The PDK used here is IHP SG13G2 with a modified .lib file: the timing, capacitance and power values were changed, while the .lef, .gds and wire RC files are unchanged. All results below are for the modified .lib, and differ from what the original PDK gives.

===== config.mk =====
export PLATFORM = ihp-sg13g2
export DESIGN_NAME = neuron_state_update
export DESIGN_NICKNAME = d
export VERILOG_FILES = /design/src/rtl/neuron_state_update.sv
export SDC_FILE = /design/constraint.sdc
export NUM_CORES = 1
export LEC_CHECK = 0
export BUFFER_PORTS_ARGS = -buffer_cell sg13g2_buf_2
export CAP_MARGIN = 20
export CORE_UTILIZATION = 45
export CTS_CLUSTER_SIZE = 7
export DETAILED_ROUTE_END_ITERATION = 16
export LIB_FILES = /design/modified/sg13g2_stdcell_typ_1p20V_25C.lib
export PLACE_DENSITY = 0.72
export SLEW_MARGIN = 0
export SYNTH_ARGS = -nofsm -noshare
export SYNTH_HDL_FRONTEND = slang
export SYNTH_SLANG_ARGS = --single-unit

===== constraint.sdc =====
create_clock -name clk -period 2.02 [get_ports clk]
set_input_delay 0.404 -clock clk [delete_from_list [all_inputs] [get_ports clk]]
set_output_delay 0.404 -clock clk [all_outputs]
set_load 0.005 [all_outputs]

===== src/rtl/neuron_state_update.sv =====
// neuron_state_update: vmem write-back, spike reset, and spike-word packing
module neuron_state_update #(
    parameter int NUM_NEURONS = 64,
    parameter int VMEM_W      = 8,
    parameter int SPK_WORD    = 16
) (
    input  logic                           clk,
    input  logic                           nrst,
    input  logic                           start_clear_i,
    input  logic                           flush_i,
    input  logic                           reset_mode_i,
    input  logic [VMEM_W-1:0]              vth_i,
    input  logic                           in_valid_i,
    output logic                           in_ready_o,
    input  logic                           in_last_i,
    input  logic [$clog2(NUM_NEURONS)-1:0] in_idx_i,
    input  logic [VMEM_W:0]                in_conv_i,
    input  logic [$clog2(NUM_NEURONS)-1:0] rd_idx_i,
    output logic [VMEM_W-1:0]              rd_vmem_o,
    output logic                           spk_valid_o,
    input  logic                           spk_ready_i,
    output logic [SPK_WORD-1:0]            spk_word_o,
    output logic [$clog2(NUM_NEURONS)-1:0] spk_base_o,
    output logic                           busy_o
);
    localparam int IW = $clog2(NUM_NEURONS);
    localparam int LW = $clog2(SPK_WORD);

    typedef enum logic [1:0] {IDLE, CLEAR, RUN, FLUSH} state_t;

    state_t              state_q;
    logic [IW-1:0]       clr_q;
    logic [VMEM_W-1:0]   vmem_q [NUM_NEURONS];
    logic [VMEM_W-1:0]   rd_vmem_q;
    logic [SPK_WORD-1:0] pack_q;
    logic [SPK_WORD-1:0] spk_word_q;
    logic [IW-1:0]       spk_base_q;
    logic [IW-1:0]       last_base_q;
    logic                spk_valid_q;
    logic                flush_sent_q;

    logic                accept;
    logic                spike;
    logic                emit;
    logic [VMEM_W-1:0]   v;
    logic [VMEM_W-1:0]   vmem_d;
    logic [LW-1:0]       lane;
    logic [IW-1:0]       base;
    logic [SPK_WORD-1:0] pack_d;

    assign in_ready_o  = (state_q == RUN) && !spk_valid_q;
    assign busy_o      = (state_q == CLEAR) || (state_q == FLUSH);
    assign spk_valid_o = spk_valid_q;
    assign spk_word_o  = spk_word_q;
    assign spk_base_o  = spk_base_q;
    assign rd_vmem_o   = rd_vmem_q;

    // decode of the incoming conv result: new vmem value, pack update, word completion
    always_comb begin
        accept = in_valid_i && in_ready_o;
        v      = in_conv_i[VMEM_W:1];
        spike  = in_last_i && in_conv_i[0];
        vmem_d = !spike ? v : reset_mode_i ? '0 : (v > vth_i ? v - vth_i : '0);
        lane   = in_idx_i[LW-1:0];
        base   = in_idx_i & ~IW'(SPK_WORD - 1);
        pack_d = in_last_i ? (pack_q & ~(SPK_WORD'(1) << lane)) | (SPK_WORD'(in_conv_i[0]) << lane) : pack_q;
        emit   = accept && in_last_i && (&lane);
    end

    // control FSM with the packed-spike output register
    always_ff @(posedge clk or negedge nrst) begin
        if (!nrst) begin
            state_q      <= IDLE;
            clr_q        <= '0;
            pack_q       <= '0;
            spk_word_q   <= '0;
            spk_base_q   <= '0;
            last_base_q  <= '0;
            spk_valid_q  <= 1'b0;
            flush_sent_q <= 1'b0;
        end else begin
            unique case (state_q)
                IDLE: if (start_clear_i) begin
                    state_q <= CLEAR;
                    clr_q   <= '0;
                end
                CLEAR: begin
                    clr_q <= clr_q + 1'b1;
                    if (clr_q == IW'(NUM_NEURONS - 1)) state_q <= RUN;
                end
                RUN: begin
                    if (spk_valid_q && spk_ready_i) spk_valid_q <= 1'b0;
                    if (accept) begin
                        last_base_q <= base;
                        pack_q      <= emit ? '0 : pack_d;
                        if (emit) begin
                            spk_word_q  <= pack_d;
                            spk_base_q  <= base;
                            spk_valid_q <= 1'b1;
                        end
                    end
                    if (flush_i) begin
                        state_q      <= FLUSH;
                        flush_sent_q <= 1'b0;
                    end
                end
                FLUSH: begin
                    // a word still pending from RUN drains first, then the partial word goes out
                    if (spk_valid_q) begin
                        if (spk_ready_i) begin
                            spk_valid_q <= 1'b0;
                            if (flush_sent_q) state_q <= IDLE;
                        end
                    end else if (!flush_sent_q) begin
                        spk_word_q   <= pack_q;
                        spk_base_q   <= last_base_q;
                        spk_valid_q  <= 1'b1;
                        pack_q       <= '0;
                        flush_sent_q <= 1'b1;
                    end
                end
                default: state_q <= IDLE;
            endcase
        end
    end

    // state array: clear sweep or accepted write, plus read-before-write read port
    always_ff @(posedge clk or negedge nrst) begin
        if (!nrst) begin
            for (int i = 0; i < NUM_NEURONS; i++) vmem_q[i] <= '0;
            rd_vmem_q <= '0;
        end else begin
            rd_vmem_q <= vmem_q[rd_idx_i];
            if (state_q == CLEAR) vmem_q[clr_q] <= '0;
            else if (accept) vmem_q[in_idx_i] <= vmem_d;
        end
    end
endmodule


===== ihp-sg13g2_excerpts/config.mk =====
# Excerpt of ihp-sg13g2/config.mk
# The design's config.mk overrides what is set with ?=.
export DONT_USE_CELLS += \
sg13g2_lgcp_1 \
sg13g2_sighold \
sg13g2_slgcp_1 \
sg13g2_dfrbp_2
export IO_PLACER_V ?= Metal2
export IO_PLACER_H ?= Metal3
export MIN_ROUTING_LAYER    ?= Metal2
export MAX_ROUTING_LAYER    ?= Metal5

===== ihp-sg13g2_excerpts/tech.lef =====
# Excerpt of ihp-sg13g2/lef/sg13g2_tech.lef
LAYER Metal2
  TYPE ROUTING ;
  DIRECTION VERTICAL ;
  PITCH 0.48 ;
  WIDTH 0.20 ;
END Metal2
LAYER Metal3
  TYPE ROUTING ;
  DIRECTION HORIZONTAL ;
  PITCH 0.42 ;
  WIDTH 0.20 ;
END Metal3
LAYER Metal4
  TYPE ROUTING ;
  DIRECTION VERTICAL ;
  PITCH 0.48 ;
  WIDTH 0.20 ;
END Metal4
LAYER Metal5
  TYPE ROUTING ;
  DIRECTION HORIZONTAL ;
  PITCH 0.42 ;
  WIDTH 0.20 ;
END Metal5
# Excerpt of ihp-sg13g2/lef/sg13g2_stdcell.lef
SITE CoreSite
  CLASS CORE ;
  SIZE 0.48 BY 3.78 ;
END CoreSite

===== ihp-sg13g2_excerpts/setRC.tcl =====
# Excerpt of ihp-sg13g2/setRC.tcl
# kohm/um and pF/um, for estimates until the routed wires are extracted.
set_layer_rc -layer Metal2 -resistance 2.53519E-03 -capacitance 1.69121E-04
set_layer_rc -layer Metal3 -resistance 1.54329E-03 -capacitance 1.82832E-04
set_layer_rc -layer Metal4 -resistance 6.31424E-04 -capacitance 1.66454E-04
set_layer_rc -layer Metal5 -resistance 6.84051E-04 -capacitance 8.57431E-05
set_wire_rc -signal -resistance 2.07259E-03 -capacitance 1.73072E-04
set_wire_rc -clock -resistance 2.48603E-03 -capacitance 1.44812E-04

===== ihp-sg13g2_excerpts/modified/cells.lib =====
/* modified .lib (not the original values) */
/* An excerpt, not the whole library; the values are the modified ones that the flow read. It holds,
   for a selection of cell families, the type with the most instances after synthesis of the first
   run. Some cells of the worst setup path after layout of the first run are included. Delay tables
   are given for some arcs of that path, cut to the rows and columns near its slews and loads. Where
   several tables fit an arc's edges, the slowest sets its delay; tables that set no delay on this
   path are left out. Further tables are examples, with their first few index points only.
   Everything else is left out. */
/* /design/modified/sg13g2_stdcell_typ_1p20V_25C.lib (modified) */
library (sg13g2_stdcell_typ_1p20V_25C) {
  delay_model : table_lookup;
  capacitive_load_unit (1,pf);
  leakage_power_unit : "1pW";
  time_unit : "1ns";
  voltage_unit : "1V";
  nom_voltage : 1.2;
  power_lut_template (POWER_7x7ds1) {
    variable_1 : input_transition_time;
    variable_2 : total_output_net_capacitance;
  }
  lu_table_template (TIMING_DELAY_7x7ds1) {
    variable_1 : input_net_transition;
    variable_2 : total_output_net_capacitance;
  }
  power_lut_template (passive_POWER_7x1ds1) {
    variable_1 : input_transition_time;
  }
  cell (sg13g2_a22oi_1) {
    area : 10.8486;
    cell_leakage_power : 187.468;
    pin (Y) {
      direction : "output";
      function : "!((A1*A2)+(B1*B2))";
      timing () {
        related_pin : "B1";
        timing_sense : negative_unate;
        timing_type : combinational;
        when : "(A1 * !A2)";
        cell_rise (TIMING_DELAY_7x7ds1) {
          index_1 ("0.174, 0.3294");
          index_2 ("0.001, 0.0234");
          values ( \
            "0.0856779, 0.205111", \
            "0.108546, 0.253679" \
          );
        }
      }
    }
    pin (A1) {
      direction : "input";
      capacitance : 0.00276221;
    }
    pin (A2) {
      direction : "input";
      capacitance : 0.00275516;
    }
    pin (B1) {
      direction : "input";
      capacitance : 0.0027037;
    }
    pin (B2) {
      direction : "input";
      capacitance : 0.0026837;
    }
  }
  cell (sg13g2_and2_1) {
    area : 9.072;
    cell_leakage_power : 155.499;
    pin (X) {
      direction : "output";
      function : "(A*B)";
      timing () {
        related_pin : "A";
        timing_sense : positive_unate;
        timing_type : combinational;
        cell_rise (TIMING_DELAY_7x7ds1) {
          index_1 ("0.0186, 0.0966");
          index_2 ("0.001, 0.0234, 0.039");
          values ( \
            "0.0371266, 0.0756459, 0.10012", \
            "0.0551528, 0.0942172, 0.118648" \
          );
        }
      }
    }
    pin (A) {
      direction : "input";
      capacitance : 0.00246628;
    }
    pin (B) {
      direction : "input";
      capacitance : 0.00246004;
    }
  }
  cell (sg13g2_buf_1) {
    area : 7.2576;
    pin (X) {
      direction : "output";
      function : "A";
      timing () {
        related_pin : "A";
        timing_sense : positive_unate;
        timing_type : combinational;
        cell_rise (TIMING_DELAY_7x7ds1) {
          index_1 ("0.0186, 0.0966");
          index_2 ("0.0234, 0.039");
          values ( \
            "0.101477, 0.139824", \
            "0.131321, 0.16973" \
          );
        }
      }
    }
    pin (A) {
      direction : "input";
      capacitance : 0.00262553;
    }
  }
  cell (sg13g2_buf_2) {
    area : 9.072;
    cell_leakage_power : 137.974;
    pin (X) {
      direction : "output";
      function : "A";
    }
    pin (A) {
      direction : "input";
      capacitance : 0.00303834;
    }
  }
  cell (sg13g2_dfrbpq_1) {
    area : 48.9888;
    cell_leakage_power : 352.256;
    pin (Q) {
      direction : "output";
      function : "IQ";
      timing () {
        related_pin : "CLK";
        timing_sense : non_unate;
        timing_type : rising_edge;
        cell_fall (TIMING_DELAY_7x7ds1) {
          index_1 ("0.0186, 0.0966");
          index_2 ("0.0234, 0.039");
          values ( \
            "0.175659, 0.204734", \
            "0.207357, 0.236547" \
          );
        }
      }
    }
    pin (CLK) {
      direction : "input";
      capacitance : 0.00321283;
      internal_power () {
        rise_power (passive_POWER_7x1ds1) {
          index_1 ("0.0186, 0.0966, 0.174");
          values ( \
            "0.0124829, 0.0120464, 0.0120762" \
          );
        }
      }
    }
    pin (D) {
      direction : "input";
      capacitance : 0.00164676;
    }
    pin (RESET_B) {
      direction : "input";
      capacitance : 0.00590053;
    }
    ff (IQ,IQN) {
      clear : "RESET_B'";
      clocked_on : "CLK";
      next_state : "D";
    }
  }
  cell (sg13g2_inv_1) {
    area : 5.4432;
    cell_leakage_power : 95.7649;
    pin (Y) {
      direction : "output";
      function : "!(A)";
      timing () {
        related_pin : "A";
        timing_sense : negative_unate;
        timing_type : combinational;
        cell_rise (TIMING_DELAY_7x7ds1) {
          index_1 ("0.0186, 0.0966");
          index_2 ("0.001, 0.0234");
          values ( \
            "0.0125445, 0.0517871", \
            "0.0242984, 0.0777012" \
          );
        }
      }
    }
    pin (A) {
      direction : "input";
      capacitance : 0.00266673;
    }
  }
  cell (sg13g2_mux4_1) {
    area : 38.1024;
    cell_leakage_power : 669.564;
    pin (X) {
      direction : "output";
      function : "(A0*(!S0*!S1))+(A1*(S0*!S1))+(A2*(!S0*S1))+(A3*(S0*S1))";
      timing () {
        related_pin : "A0";
        timing_sense : positive_unate;
        timing_type : combinational;
        cell_rise (TIMING_DELAY_7x7ds1) {
          index_1 ("0.0186, 0.0966, 0.174");
          index_2 ("0.001, 0.0234, 0.039");
          values ( \
            "0.104495, 0.165053, 0.199228", \
            "0.129539, 0.1902, 0.224388", \
            "0.150482, 0.211864, 0.246067" \
          );
        }
      }
      internal_power () {
        related_pin : "S1";
        rise_power (POWER_7x7ds1) {
          index_1 ("0.0186, 0.0966");
          index_2 ("0.001, 0.0234");
          values ( \
            "0.0107829, 0.0112167", \
            "0.0112083, 0.0117338" \
          );
        }
      }
    }
    pin (A0) {
      direction : "input";
      capacitance : 0.00331106;
    }
    pin (A1) {
      direction : "input";
      capacitance : 0.00328409;
    }
    pin (A2) {
      direction : "input";
      capacitance : 0.00330945;
    }
    pin (A3) {
      direction : "input";
      capacitance : 0.00338294;
    }
    pin (S0) {
      direction : "input";
      capacitance : 0.00981605;
    }
    pin (S1) {
      direction : "input";
      capacitance : 0.00597148;
    }
  }
  cell (sg13g2_nand2_1) {
    area : 7.2576;
    cell_leakage_power : 91.8075;
    pin (Y) {
      direction : "output";
      function : "!(A*B)";
      internal_power () {
        related_pin : "B";
        rise_power (POWER_7x7ds1) {
          index_1 ("0.0186, 0.0966");
          index_2 ("0.001, 0.0234, 0.039");
          values ( \
            "0.00174552, 0.00187754, 0.00185545", \
            "0.00160901, 0.00175573, 0.00176038" \
          );
        }
      }
    }
    pin (A) {
      direction : "input";
      capacitance : 0.00300137;
    }
    pin (B) {
      direction : "input";
      capacitance : 0.00309724;
    }
  }
  cell (sg13g2_nand4_1) {
    area : 10.8864;
    pin (Y) {
      direction : "output";
      function : "!(A*B*C*D)";
      timing () {
        related_pin : "D";
        timing_sense : negative_unate;
        timing_type : combinational;
        cell_fall (TIMING_DELAY_7x7ds1) {
          index_1 ("0.0186, 0.0966, 0.174");
          index_2 ("0.0234, 0.039, 0.0648");
          values ( \
            "0.146098, 0.214726, 0.327893", \
            "0.162392, 0.231221, 0.344846", \
            "0.175524, 0.244655, 0.358263" \
          );
        }
      }
    }
    pin (A) {
      direction : "input";
      capacitance : 0.00298587;
    }
    pin (B) {
      direction : "input";
      capacitance : 0.00313075;
    }
    pin (C) {
      direction : "input";
      capacitance : 0.00315023;
    }
    pin (D) {
      direction : "input";
      capacitance : 0.00311931;
    }
  }
  cell (sg13g2_nor2_1) {
    area : 7.2576;
    pin (Y) {
      direction : "output";
      function : "!(A+B)";
      timing () {
        related_pin : "A";
        timing_sense : negative_unate;
        timing_type : combinational;
        cell_rise (TIMING_DELAY_7x7ds1) {
          index_1 ("0.174, 0.3294");
          index_2 ("0.0234, 0.039, 0.0648");
          values ( \
            "0.159525, 0.222474, 0.325201", \
            "0.192485, 0.259862, 0.364921" \
          );
        }
      }
    }
    pin (A) {
      direction : "input";
      capacitance : 0.003588;
    }
    pin (B) {
      direction : "input";
      capacitance : 0.00344449;
    }
  }
  cell (sg13g2_nor3_1) {
    area : 9.072;
    cell_leakage_power : 68.4606;
    pin (Y) {
      direction : "output";
      function : "!(A+B+C)";
    }
    pin (A) {
      direction : "input";
      capacitance : 0.00355296;
    }
    pin (B) {
      direction : "input";
      capacitance : 0.00356627;
    }
    pin (C) {
      direction : "input";
      capacitance : 0.00342054;
    }
  }
  cell (sg13g2_o21ai_1) {
    area : 9.072;
    cell_leakage_power : 139.304;
    pin (Y) {
      direction : "output";
      function : "!((A1+A2)*B1)";
      timing () {
        related_pin : "B1";
        timing_sense : negative_unate;
        timing_type : combinational;
        when : "(!A1 * A2)";
        cell_fall (TIMING_DELAY_7x7ds1) {
          index_1 ("0.0186, 0.0966, 0.174");
          index_2 ("0.001, 0.0234");
          values ( \
            "0.0186248, 0.0765068", \
            "0.0313044, 0.100592", \
            "0.0380375, 0.121181" \
          );
        }
      }
    }
    pin (A1) {
      direction : "input";
      capacitance : 0.0028321;
    }
    pin (A2) {
      direction : "input";
      capacitance : 0.0028061;
    }
    pin (B1) {
      direction : "input";
      capacitance : 0.00269609;
    }
  }
  cell (sg13g2_or2_1) {
    area : 9.072;
    cell_leakage_power : 141.321;
    pin (X) {
      direction : "output";
      function : "(A+B)";
      timing () {
        related_pin : "A";
        timing_sense : positive_unate;
        timing_type : combinational;
        cell_rise (TIMING_DELAY_7x7ds1) {
          index_1 ("0.0186, 0.0966, 0.174");
          index_2 ("0.001, 0.0234");
          values ( \
            "0.0518574, 0.112554", \
            "0.086048, 0.147226", \
            "0.108097, 0.170075" \
          );
        }
      }
    }
    pin (A) {
      direction : "input";
      capacitance : 0.00254281;
    }
    pin (B) {
      direction : "input";
      capacitance : 0.00236603;
    }
  }
  cell (sg13g2_tielo) {
    area : 7.2576;
    cell_leakage_power : 39.9151;
    pin (L_LO) {
      direction : "output";
      function : "0";
    }
  }
  cell (sg13g2_xnor2_1) {
    area : 14.5152;
    cell_leakage_power : 237.616;
    pin (Y) {
      direction : "output";
      function : "!(A^B)";
      timing () {
        related_pin : "A";
        timing_sense : non_unate;
        timing_type : combinational;
        cell_rise (TIMING_DELAY_7x7ds1) {
          index_1 ("0.0186, 0.0966, 0.174");
          index_2 ("0.001, 0.0234");
          values ( \
            "0.0331816, 0.113713", \
            "0.0499821, 0.133336", \
            "0.0604188, 0.150284" \
          );
        }
      }
    }
    pin (A) {
      direction : "input";
      capacitance : 0.0053407;
    }
    pin (B) {
      direction : "input";
      capacitance : 0.00483389;
    }
  }
}

(results with the modified .lib)
Word-level counts from Yosys, hierarchy flattened --
Cells that the tools add are included.
Operators by class: order comparisons 6, bitwise logic cells 8, muxes and demuxes 48, reduce and logical (&&, ||, !) cells 21, add/sub/neg operators 2, equality and inequality tests 14, shifts and indexed selects 2
Operator list (count):
- 512-bit two-way mux | 2
- 512-bit AND | 1
- 512-bit bitwise mux | 1
- 512-bit inverter | 1
- 16-bit two-way mux | 9
- 8-bit demux with 6-bit select | 2
- 16-bit one-hot mux with 2 select lines | 2
- 8-bit two-way mux | 7
- 8-bit binary-select mux with 6-bit select | 1
- 6-bit two-way mux | 5
- 6-bit one-hot mux with 2 select lines | 2
- 7-bit greater-or-equal comparator (second input constant) | 3
- 6-bit inverter with 7-bit output | 3
- 2-bit inequality test (second input constant) | 9
- 16-bit AND | 1
- 16-bit inverter | 1
- 16-bit OR | 1
- 1-bit by 4-bit left shift with 16-bit output | 1
- 1-bit by 4-bit left shift with 16-bit output (first input constant) | 1
- 7-bit by 1-bit < comparator with 1-bit output (second input constant) | 2
- 2-bit two-way mux | 6
- 8-bit greater-than comparator | 1
- 1-bit logical AND | 8
- 1-bit two-way mux | 8
- other kinds (17) | 23
Word-level totals: word-level logic and storage cells 174, register bits after elaboration 570

Logic depth before layout (Yosys ltp) --
Gate-level depths: netlist of the first run.
word-level depth 8, depth in mapped cells 11

Worst setup path after synthesis of the first run --
No wires, ideal clock.
kind input -> register, from in rd_idx_i[2], to reg rd_vmem_q[1], in the netlist rd_vmem_o[1], path slack 0.651 ns, arrival 1.268 ns, library setup time 0.102 ns, data required time 1.918 ns, path buffers 3, cell stages on the path 6, cell sequence buf_2 buf_2 buf_2 mux4_1 mux4_1 mux4_1
On the way: longest elaborated chain between the ends 4
Ends and longest elaborated chain:
- from (decl) | RTL line 18 | input logic [$clog2(NUM_NEURONS)-1:0] rd_idx_i,
- 6-bit inverter with 7-bit output (not written as such) | RTL line 133 | rd_vmem_q <= vmem_q[rd_idx_i];
- 8-bit binary-select mux with 6-bit select | RTL line 133
- 8-bit two-way mux (not written as such) (2 in series) | RTL line 133
- to (signal assigned) | RTL line 133
- to (decl) | RTL line 34 | logic [VMEM_W-1:0] rd_vmem_q;
No other way between the ends. The select of a mux whose other input is x is not followed. A chain may end at the register's enable or synchronous reset.

Worst setup path in the final report of the first run --
from reg state_q[0], to reg vmem_q[310] in the netlist's numbering
On the way: longest elaborated chain between the ends 4, elaborated cells on any way between the ends 6, classes of those cells 2 x eq/ne; 1 x mux; 3 x reduce/logical
Ends and longest elaborated chain:
- from (decl) | RTL line 31 | state_t state_q;
- from (signal assigned) | RTL line 73 | state_q <= IDLE;
- from (signal assigned) | RTL line 84 | state_q <= CLEAR;
- from (signal assigned) | RTL line 89 | if (clr_q == IW'(NUM_NEURONS - 1)) state_q <= RUN;
- 2-bit equality test | RTL line 51 | assign in_ready_o = (state_q == RUN) && !spk_valid_q;
- 1-bit logical AND | RTL line 51
- 1-bit logical AND | RTL line 60 | accept = in_valid_i && in_ready_o;
- 2-bit nonzero test (no line)
- to (signal, indexed assignment) | RTL line 135 | else if (accept) vmem_q[in_idx_i] <= vmem_d;
- to (decl) | RTL line 33 | logic [VMEM_W-1:0] vmem_q [NUM_NEURONS];
Several ways; a longest one is shown, not always the timed one.

Cells and area after synthesis of the first run, for the excerpt's cell types --
Cells by type:
- nand2_1 | count 741, area of all instances 5377.9 sq um
- o21ai_1 | count 575, area of all instances 5216.4 sq um
- dfrbpq_1 | count 566, area of all instances 27727.7 sq um
- nor3_1 | count 209, area of all instances 1896.0 sq um
- buf_2 | count 178, area of all instances 1614.8 sq um
- mux4_1 | count 159, area of all instances 6058.3 sq um
- buf_1 | count 94, area of all instances 682.2 sq um
- nand4_1 | count 81, area of all instances 881.8 sq um
- a22oi_1 | count 73, area of all instances 791.9 sq um
- nor2_1 | count 54, area of all instances 391.9 sq um
- inv_1 | count 20, area of all instances 108.9 sq um
- xnor2_1 | count 10, area of all instances 145.2 sq um
- and2_1 | count 9, area of all instances 81.6 sq um
- or2_1 | count 7, area of all instances 63.5 sq um
- tielo | count 1, area of all instances 7.3 sq um
- other types (18) | count 544, area of all instances 6900.2 sq um
- all cells | count 3321, area of all instances 57945.5 sq um

Cell delays on the worst setup path of the routed design of the first run --
Loads are pin plus wire capacitance. Wire resistance can move a delay away from a plain table lookup.
Start of the path: kind register -> register, launch clock arrival 0.3128 ns
Arcs:
- dfrbpq_1 | timing arc CLK->Q, edge in and out rise->fall, input wire delay 0.0000 ns, input transition 0.0207 ns, fanout 8, output load 0.0370 pF, cell delay 0.2015 ns
- buf_1 | timing arc A->X, edge in and out fall->fall, input wire delay 0.0006 ns, input transition 0.0995 ns, fanout 7, output load 0.0351 pF, cell delay 0.1486 ns
- nand2b_1 | timing arc B->Y, edge in and out fall->rise, input wire delay 0.0000 ns, input transition 0.1007 ns, fanout 8, output load 0.0377 pF, cell delay 0.0984 ns
- buf_1 | timing arc A->X, edge in and out rise->rise, input wire delay 0.0008 ns, input transition 0.0937 ns, fanout 7, output load 0.0300 pF, cell delay 0.1462 ns
- nand4_1 | timing arc D->Y, edge in and out rise->fall, input wire delay 0.0002 ns, input transition 0.1128 ns, fanout 4, output load 0.0513 pF, cell delay 0.2877 ns
- nor2_1 | timing arc A->Y, edge in and out fall->rise, input wire delay 0.0008 ns, input transition 0.3211 ns, fanout 5, output load 0.0339 pF, cell delay 0.2353 ns
- o21ai_1 | timing arc A1->Y, edge in and out rise->fall, input wire delay 0.0005 ns, input transition 0.2276 ns, fanout 8, output load 0.0609 pF, cell delay 0.2341 ns
- a22oi_1 | timing arc B1->Y, edge in and out fall->rise, input wire delay 0.0010 ns, input transition 0.2518 ns, fanout 1, output load 0.0041 pF, cell delay 0.1155 ns
- o21ai_1 | timing arc B1->Y, edge in and out rise->fall, input wire delay 0.0000 ns, input transition 0.0871 ns, fanout 1, output load 0.0026 pF, cell delay 0.0345 ns
End of the path: arrival 1.8187 ns, data required time 2.2316 ns, path slack 0.4130 ns

(results with the modified .lib)
==> flow_metrics.tcl, run 1 <==
set metrics [dict create \
    crit_slowest_cell "nand4_1" \
    first_global_vias 26500 \
    grt_max_degree 17 \
    grt_pass1_wl_um 204000 \
    synth_cell_types 33 \
    syn_avg_cell_area_um2 17.4 \
    synth_area_leaders "dfrbpq_1, mux4_1, nand2_1, o21ai_1, nor3_1" \
    max_stage_delay_ps 290 \
    yosys.area.top_type "dfrbpq_1" \
    critPathMaxFanout 8 \
    vias_per_cell 7.59 \
    yosysSeqAreaShare 0.479 \
    fin_util 0.493 \
    synth_top_flop_cell "dfrbpq_1" \
    power_density_nw_per_um2 593 \
    worstPathCellList "buf_1 > nand2b_1 > buf_1 > nand4_1 > nor2_1 > o21ai_1 > a22oi_1 > o21ai_1" \
    first_pass_iters 5 \
    area_delta_synth_final_pct 8.36 \
    die_area_um2 155000 \
    taps 0 \
    post-route-period-util 0.796 \
    cp-end-kind "flop" \
    start_util 0.455 \
    first_iter_violations 2069 \
    drcViolationCount 0 \
    worst_slack_ps 413 \
    synthTopCellsByCount "nand2_1, o21ai_1, dfrbpq_1" \
    clkTransAtPathRegs_ps 20 \
    worst-setup-path-type "reg -> reg" \
    hpwl_um 106000 \
    rsz0062_at_grt "false" \
    status "finished with violations" \
    final_area_um2 62800 \
    hold_class "reg -> reg" \
    place_congestion 0.548 \
    finalSetupTns_ps 0 \
    holdWs_ps 207 \
    syn_inst 3321 \
    grt.overflow.total 0 \
    fanout_violations 1 \
    fp.dieW_um 394 \
    finalNetCount 3593 \
    yosys_warnings 1 \
    setup-violations-final 0 \
    cts.hold.buffers_added 0 \
    slew_headroom 0.802 \
    violations "fanout limit" \
    post-cts-setup-buffers 0 \
    drv_cap 0 \
    port-buffer-count 65 \
    diodes 0 \
    cp.required_ps 2230 \
    core_area_um2 127000 \
    cts_buffer_depth 3 \
    arrival_ps 1820 \
    wl_per_cell_um 38.5 \
    grt_usage 0.114 \
    die_h_um 394 \
    cts_tree "built" \
    ys_seq_elements 566 \
    h-tree-depth 4 \
    yosysMostFrequentCell "nand2_1" \
    leakage_nw 3220 \
    cts.sinks 566 \
    cts_resized 0 \
    grt_antenna_before_repair 0 \
    num_io_pins 70 \
    root_buffer "buf_16" \
    r2r_slack_ps 410 \
    drive_gt1_frac 0.0919 \
    startpoint_type "flop" \
    slew_viol_final 0 \
    peakVddDrop_v 0.0379 \
    ant_nets 0 \
    skew_ps 12.6 \
    vias 27100 \
    tightest_slew_ps 496 \
    finalHoldViolations 0 \
    synth_top_cell_area_share 0.479 \
    routed_wl_um 138000 \
    post-place-ws_ps 263 \
    numCtsBuffers 98 \
    synth_area_um2 57900 \
    num_rows 94 \
    insertion_delay_ps 320 \
    placed_cell_area_um2 57700 \
    fmax_mhz 622 \
    fin_crit_ps 1610 \
]
-- layout by cell type, fill, tap and decap left out, types with 35 or more instances in the layout --
master    netlist  layout
nor2_2         54      54
buf_1          94     412
nor2_1         54      54
nor3_1        209     209
buf_16          0     113
nand3_1       148     148
buf_2         178     124
nand4_1        81      81
mux4_1        159     159
nand2_1       741     741
a21oi_1        42      42
mux2_1         47      47
o21ai_1       575     575
dfrbpq_1      566     566
a22oi_1        73      73
nand2b_1       35      35
-- state kept, by name (all words and copies together), names as in the netlist --
| register | flops |
|---|---|
| clr_q | 6 |
| flush_sent_q | 1 |
| last_base_q | 2 |
| pack_q | 16 |
| rd_vmem_o | 8 |
| spk_base_o | 2 |
| spk_valid_o | 1 |
| spk_word_o | 16 |
| state_q | 2 |
| vmem_q | 512 |
-- layer usage --
metal | GRT usage | wire length, um
Metal3 | 0.191 | 64300
Metal2 | 0.259 | 62600
Metal5 | 0.000817 | 544
Metal4 | 0.00859 | 10000
-- power by group --
| group | switching [mW] | internal, mW | total (mW) |
|---|---|---|---|
| Clock | 4.12 | 10.3 | 14.4 |
| Combinational | 2.56 | 1.68 | 4.24 |
| Sequential | 0.306 | 18.2 | 18.5 |
-- cells by family after synthesis --
| family | after synthesis | synth area share |
|---|---|---|
| compound gates | 704 | 0.114 |
| buf+inv | 450 | 0.0877 |
| xor+xnor | 14 | 0.00351 |
| simple gates | 1380 | 0.197 |
| other cells | 1 | 0.000125 |
| mux | 206 | 0.119 |
| flops | 566 | 0.479 |
-- final cells by class --
class                           count  area, um^2
Inverter                           20         109
Multi-Input combinational cell   2304       25100
Tie cell                            4        29.0
Sequential cell                   566       27700
Clock buffer                      114        5130
Fill cell                        7087       64600
Timing Repair Buffer              562        4660
-- stage by stage --
stage,power [mW],cells
floorplan,21.8,3324
detailed placement,22.8,3456
global route,37.9,3570
finish,37.2,3570
CTS,37.1,3570
global placement,22.7,3455
-- path summary, 6_finish.rpt --
| check | from | end | depth (start not counted) |
|---|---|---|---|
| max | state_q[0] | vmem_q[310] | 8 |
| min | pack_q[15] | pack_q[15] | 2 |
| max reg2reg | state_q[0] | vmem_q[310] | 8 |
| min reg2reg | pack_q[15] | pack_q[15] | 2 |
| max in group asynchronous | nrst | vmem_q[61] | 5 |
| min in group asynchronous | nrst | vmem_q[350] | 3 |
-- worst max-delay path, delay by kind of cell (launching register included) --
kind                   cells  cell delay [ps]
buffers and inverters      2              300
AND/OR/NAND/NOR            3              630
flip-flops                 1              200
AO/OA/AOI/OAI              3              380
Note: power is estimated with default switching activity, not from simulation.
==> run 2, diff against run 1 <==
ABC_AREA = 1   (was default)
PLACE_DENSITY = 0.75   (was 0.72)
clock period = 1.4 ns   (was 2.02 ns; I/O delays follow)
(results with the modified .lib)
==> flow_metrics.tcl, run 2 <==
set metrics [dict create \
    grt.overflow.total 0 \
    startpoint_type "flop" \
    crit_family "simple AND/OR/NAND/NOR gates" \
    cp_num_buf_inv 2 \
    max_stage_delay_ps 300 \
    core_area_um2 127000 \
    drive_gt1_frac 0.109 \
    peakVddDrop_v 0.0209 \
    clkTransAtPathRegs_ps 20 \
    root_buffer "buf_16" \
    cts.hold.buffers_added 0 \
    fmax_mhz 766 \
    worstPathCellList "nand2_1 > buf_1 > buf_2 > nor3_1 > o21ai_1 > nand2_1 > nand2_1" \
    skew_ps 21.6 \
    slew_headroom 0.800 \
    synth_top_flop_cell "dfrbpq_1" \
    critPathMaxFanout 8 \
    yosys_warnings 1 \
    diodes 0 \
    finalSetupTns_ps 0 \
    cts_tree "built" \
    leakage_nw 3160 \
    numCtsBuffers 98 \
    port-buffer-count 65 \
    die_area_um2 155000 \
    die_h_um 394 \
    ys_seq_elements 566 \
    syn_inst 4025 \
    cts_resized 0 \
    synth_area_leaders "dfrbpq_1, nand2_1, o21ai_1, nand3_1, inv_1" \
    num_rows 94 \
    power_density_nw_per_um2 862 \
    start_util 0.455 \
    mostFrequentLayoutCells "nand2_1, o21ai_1, dfrbpq_1, inv_1, buf_1" \
    rsz0062_at_grt "false" \
    post-route-period-util 0.932 \
    fin_util 0.502 \
    cts.sinks 566 \
    post-cts-setup-buffers 0 \
    taps 0 \
    cp-end-kind "flop" \
    fin_crit_ps 1310 \
    vias_per_cell 6.58 \
    grt_usage 0.114 \
    final_area_um2 63900 \
    p_total_mw 55.1 \
    area_delta_synth_final_pct 10.5 \
    grt_max_degree 17 \
    synth_top_cell_area_share 0.479 \
    finalNetCount 4455 \
    mostFrequentLayoutCell "nand2_1" \
    worst-setup-path-type "reg -> reg" \
    cts_buffer_depth 3 \
    yosysSeqAreaShare 0.479 \
    synthTopCellsByCount "nand2_1, o21ai_1, dfrbpq_1" \
    crit_top_cell "nand2_1" \
    fp.dieW_um 394 \
    largest_reg_flops 512 \
    yosys.area.top_type "dfrbpq_1" \
    vias 29200 \
    hold_class "in -> reg" \
    tightest_slew_ps 502 \
    num_io_pins 70 \
    grt_pass1_wl_um 206000 \
    violations "fanout limit" \
    synth_cell_types 34 \
    first_iter_violations 2437 \
    setup-violations-final 0 \
    largest-register "vmem_q" \
    cp.required_ps 1630 \
    routed_wl_um 138000 \
    yosysMostFrequentCell "nand2_1" \
    hpwl_um 104000 \
    slew_viol_final 0 \
    insertion_delay_ps 330 \
    place_congestion 0.531 \
    arrival_ps 1530 \
    fanout_violations 1 \
    ant_nets 0 \
    syn_avg_cell_area_um2 14.4 \
    grt_antenna_before_repair 0 \
    h-tree-depth 4 \
    status "finished with violations" \
    finalHoldViolations 0 \
    synth_area_um2 57900 \
    drcViolationCount 0 \
    wl_per_cell_um 31.0 \
    placed_cell_area_um2 58800 \
    crit_slowest_cell "nor3_1" \
    drv_cap 0 \
    first_pass_iters 7 \
    first_global_vias 28000 \
    holdWs_ps 122 \
]
-- run 2: cell families after synthesis --
logic type	after synthesis	share of synthesized area
XOR/XNOR	9	0.00226
flip-flops	566	0.479
multiplexers	14	0.00439
other	1	0.000125
buffers and inverters	738	0.129
AND/OR/NAND/NOR	1964	0.268
AO/OA/AOI/OAI	733	0.117
-- run 2: final cells by class --
cell class              instances  area, um^2
clock buffers                 114        5130
flip-flops and latches        566       27700
multi-input cells            2720       22700
tie cells                       4        29.0
repair buffers                594        5830
inverters                     434        2550
fillers                      7189       63300
-- run 2: tightest hold or removal path: cells and delay by family --
kind | cells | cell delay, ps
compound gates | 1 | 20
buf+inv | 1 | 50
simple gates | 2 | 50
-- run 2: report_power, final --
group / switching [mW] / internal, mW
clock network: 6.01 / 14.9
logic: 4.90 / 2.32
registers: 0.463 / 26.5
-- run 2: path summary, 6_finish.rpt --
check	cells past startpoint	from	slack [ps]	end
max in group asynchronous	5	nrst	560	vmem_q[162]
min in group asynchronous	2	nrst	380	vmem_q[171]
setup reg to reg	7	state_q[0]	90	vmem_q[406]
hold / removal	4	flush_i	120	flush_sent_q
setup / recovery	7	state_q[0]	90	vmem_q[406]
hold reg to reg	2	vmem_q[77]	210	vmem_q[77]
-- run 2: routing by layer --
layer / part of all wire / GRT usage / routed length (um)
Metal5: 0.0064 / 0.00199 / 878
Metal3: 0.46 / 0.187 / 62600
Metal4: 0.075 / 0.00639 / 10400
Metal2: 0.46 / 0.268 / 63700
-- run 2: per-stage QoR --
| step | cells | setup slack [ps] |
|---|---|---|
| finish | 4432 | 94.9 |
| detailed placement | 4318 | -162 |
| CTS | 4432 | 158 |
| global placement | 4316 | 15.8 |
| global route | 4432 | 78.1 |
| floorplan | 4028 | 365 |
==> run 3, diff against run 2 <==
CORE_UTILIZATION = 49   (was 45)
PLACE_DENSITY = 0.8   (was 0.75)
SETUP_SLACK_MARGIN = 0.3   (was default)
SKIP_LAST_GASP = 1   (was default)
(results with the modified .lib)
==> flow_metrics.tcl, run 3 (same netlist as run 2, synthesis figures left out) <==
set metrics [dict create \
    status "finished with violations" \
    violations "fanout limit" \
    diodes 0 \
    slew_viol_final 0 \
    drv_cap 0 \
    grt_pass1_wl_um 207000 \
    first_global_vias 28400 \
    cp-end-kind "flop" \
    largest-register "vmem_q" \
    wl_per_cell_um 30.7 \
    wl_metal3_um 62600 \
    start_util 0.495 \
    hold_class "in -> reg" \
    root_buffer "buf_16" \
    die_area_um2 143000 \
    taps 0 \
    startpoint_type "flop" \
    ant_nets 0 \
    num_rows 90 \
    num_io_pins 70 \
    finalNetCount 4528 \
    mostFrequentLayoutCells "nand2_1, o21ai_1, dfrbpq_1, inv_1, buf_1" \
    core_area_um2 117000 \
    grt_max_degree 17 \
    insertion_delay_ps 320 \
    h-tree-depth 4 \
    p_seq_frac 0.483 \
    skew_ps 6.72 \
    fanout_violations 1 \
    largest_reg_flops 512 \
    port-buffer-count 65 \
    slew_headroom 0.833 \
    hpwl_um 103000 \
    numCtsBuffers 98 \
    power_density_nw_per_um2 859 \
    rsz0062_at_grt "true" \
    grt_busiest_layer "Metal2" \
    wl_metal2_um 62500 \
    grt.overflow.total 0 \
    final_area_um2 65100 \
    metal2_usage 0.289 \
    worst-setup-path-type "reg -> reg" \
    drcViolationCount 0 \
    place_congestion 0.530 \
    fmax_mhz 866 \
    placed_cell_area_um2 58800 \
    use_metal3 0.200 \
    peakVddDrop_v 0.111 \
    critPathMaxFanout 8 \
    use_metal4 0.00944 \
    fin_util 0.558 \
    pwr-share-clk 0.373 \
    finalHoldViolations 0 \
    cts.hold.buffers_added 0 \
    multi_input_area_um2 22800 \
    post-route-period-util 0.825 \
    first_pass_iters 5 \
    fp.dieW_um 379 \
    p_comb_frac 0.144 \
    cp.required_ps 1620 \
    routed_wl_um 138000 \
    leakage_nw 2700 \
    switching_share 0.207 \
    mostFrequentLayoutCell "nand2_1" \
    tightest_slew_ps 419 \
    fin_crit_ps 1150 \
    die_h_um 379 \
    cts_buffer_depth 3 \
    cts_tree "built" \
    switchingPower_mw 11.6 \
    cts.sinks 566 \
    seqCellArea_um2 27700 \
    setup-violations-final 0 \
    grt_antenna_before_repair 0 \
    arrival_ps 1370 \
    first_iter_violations 2571 \
    clkTransAtPathRegs_ps 20 \
    p_int_mw 44.4 \
    area_delta_synth_final_pct 12.6 \
    vias 29700 \
    fillers 6103 \
    vias_per_cell 6.60 \
    metal4_wirelength_um 12600 \
    drive_gt1_frac 0.129 \
    grt_usage 0.123 \
]
-- run 3: area by class of cell --
type / instances / share of cell area
Clock buffer: 114 / 0.0788
Sequential cell: 566 / 0.426
Tie cell: 4 / 0.000446
Inverter: 434 / 0.0393
Timing Repair Buffer: 667 / 0.106
Multi-Input combinational cell: 2720 / 0.350
-- run 3: timing repair --
item / CTS / global route
resized for setup: 33 / 79
setup buffers: 30 / 28
endpoints found under the setup margin: 456 / 432
pin swaps: 10 / 22
-- run 3: through the flow --
stage / TNS (ps) / worst slack, ps / hold slack (ps) / cells / total power, mW
after global routing: 0 / 208 / 77.2 / 4505 / 57.1
final: 0 / 245 / 126 / 4505 / 56.0
after detailed placement: -1350 / -151 / 208 / 4333 / 34.1
after floorplan: 0 / 365 / 199 / 4028 / 32.1
after global placement: 0 / 14.0 / 205 / 4327 / 34.0
after CTS: 0 / 299 / 80.6 / 4477 / 55.2
-- run 3: worst paths after layout --
kind,from,endpoint,slack (ps),cells after the start
max,state_q[1],vmem_q[280],250,15
min,flush_i,flush_sent_q,130,4
max reg2reg,state_q[1],vmem_q[280],250,15
min reg2reg,pack_q[8],pack_q[8],210,2
max in group asynchronous,nrst,vmem_q[497],410,7
min in group asynchronous,nrst,vmem_q[376],300,2
-- run 3: power groups by stage --
stage | clock [mW] | combinational, mW | sequential, mW
2_1_floorplan | 0 | 5.14 | 27.0
3_5_place_dp | 0 | 6.98 | 27.2
5_1_grt | 21.4 | 8.67 | 27.1
3_3_place_gp | 0 | 6.85 | 27.1
4_1_cts | 20.8 | 7.41 | 27.0
6_report | 20.9 | 8.09 | 27.0
-- run 3: critical path, stage by stage, from the launching register on --
cell and delay (ps):
dfrbpq_2 200, inv_8 20, nor2_2 60, inv_2 30, nor2_2 40, nand2_2 100
buf_2 100, buf_8 80, buf_2 70, nor3_2 90, inv_2 30, nand2_1 20
nand3_1 70, buf_8 100, nand2_1 20, o21ai_1 30
-- run 3: routing by layer --
layer,vias up,part of all wire
Metal5,-,0.0033
Metal4,46,0.092
Metal3,1719,0.45
Metal2,13900,0.45
Metal1,14100,-
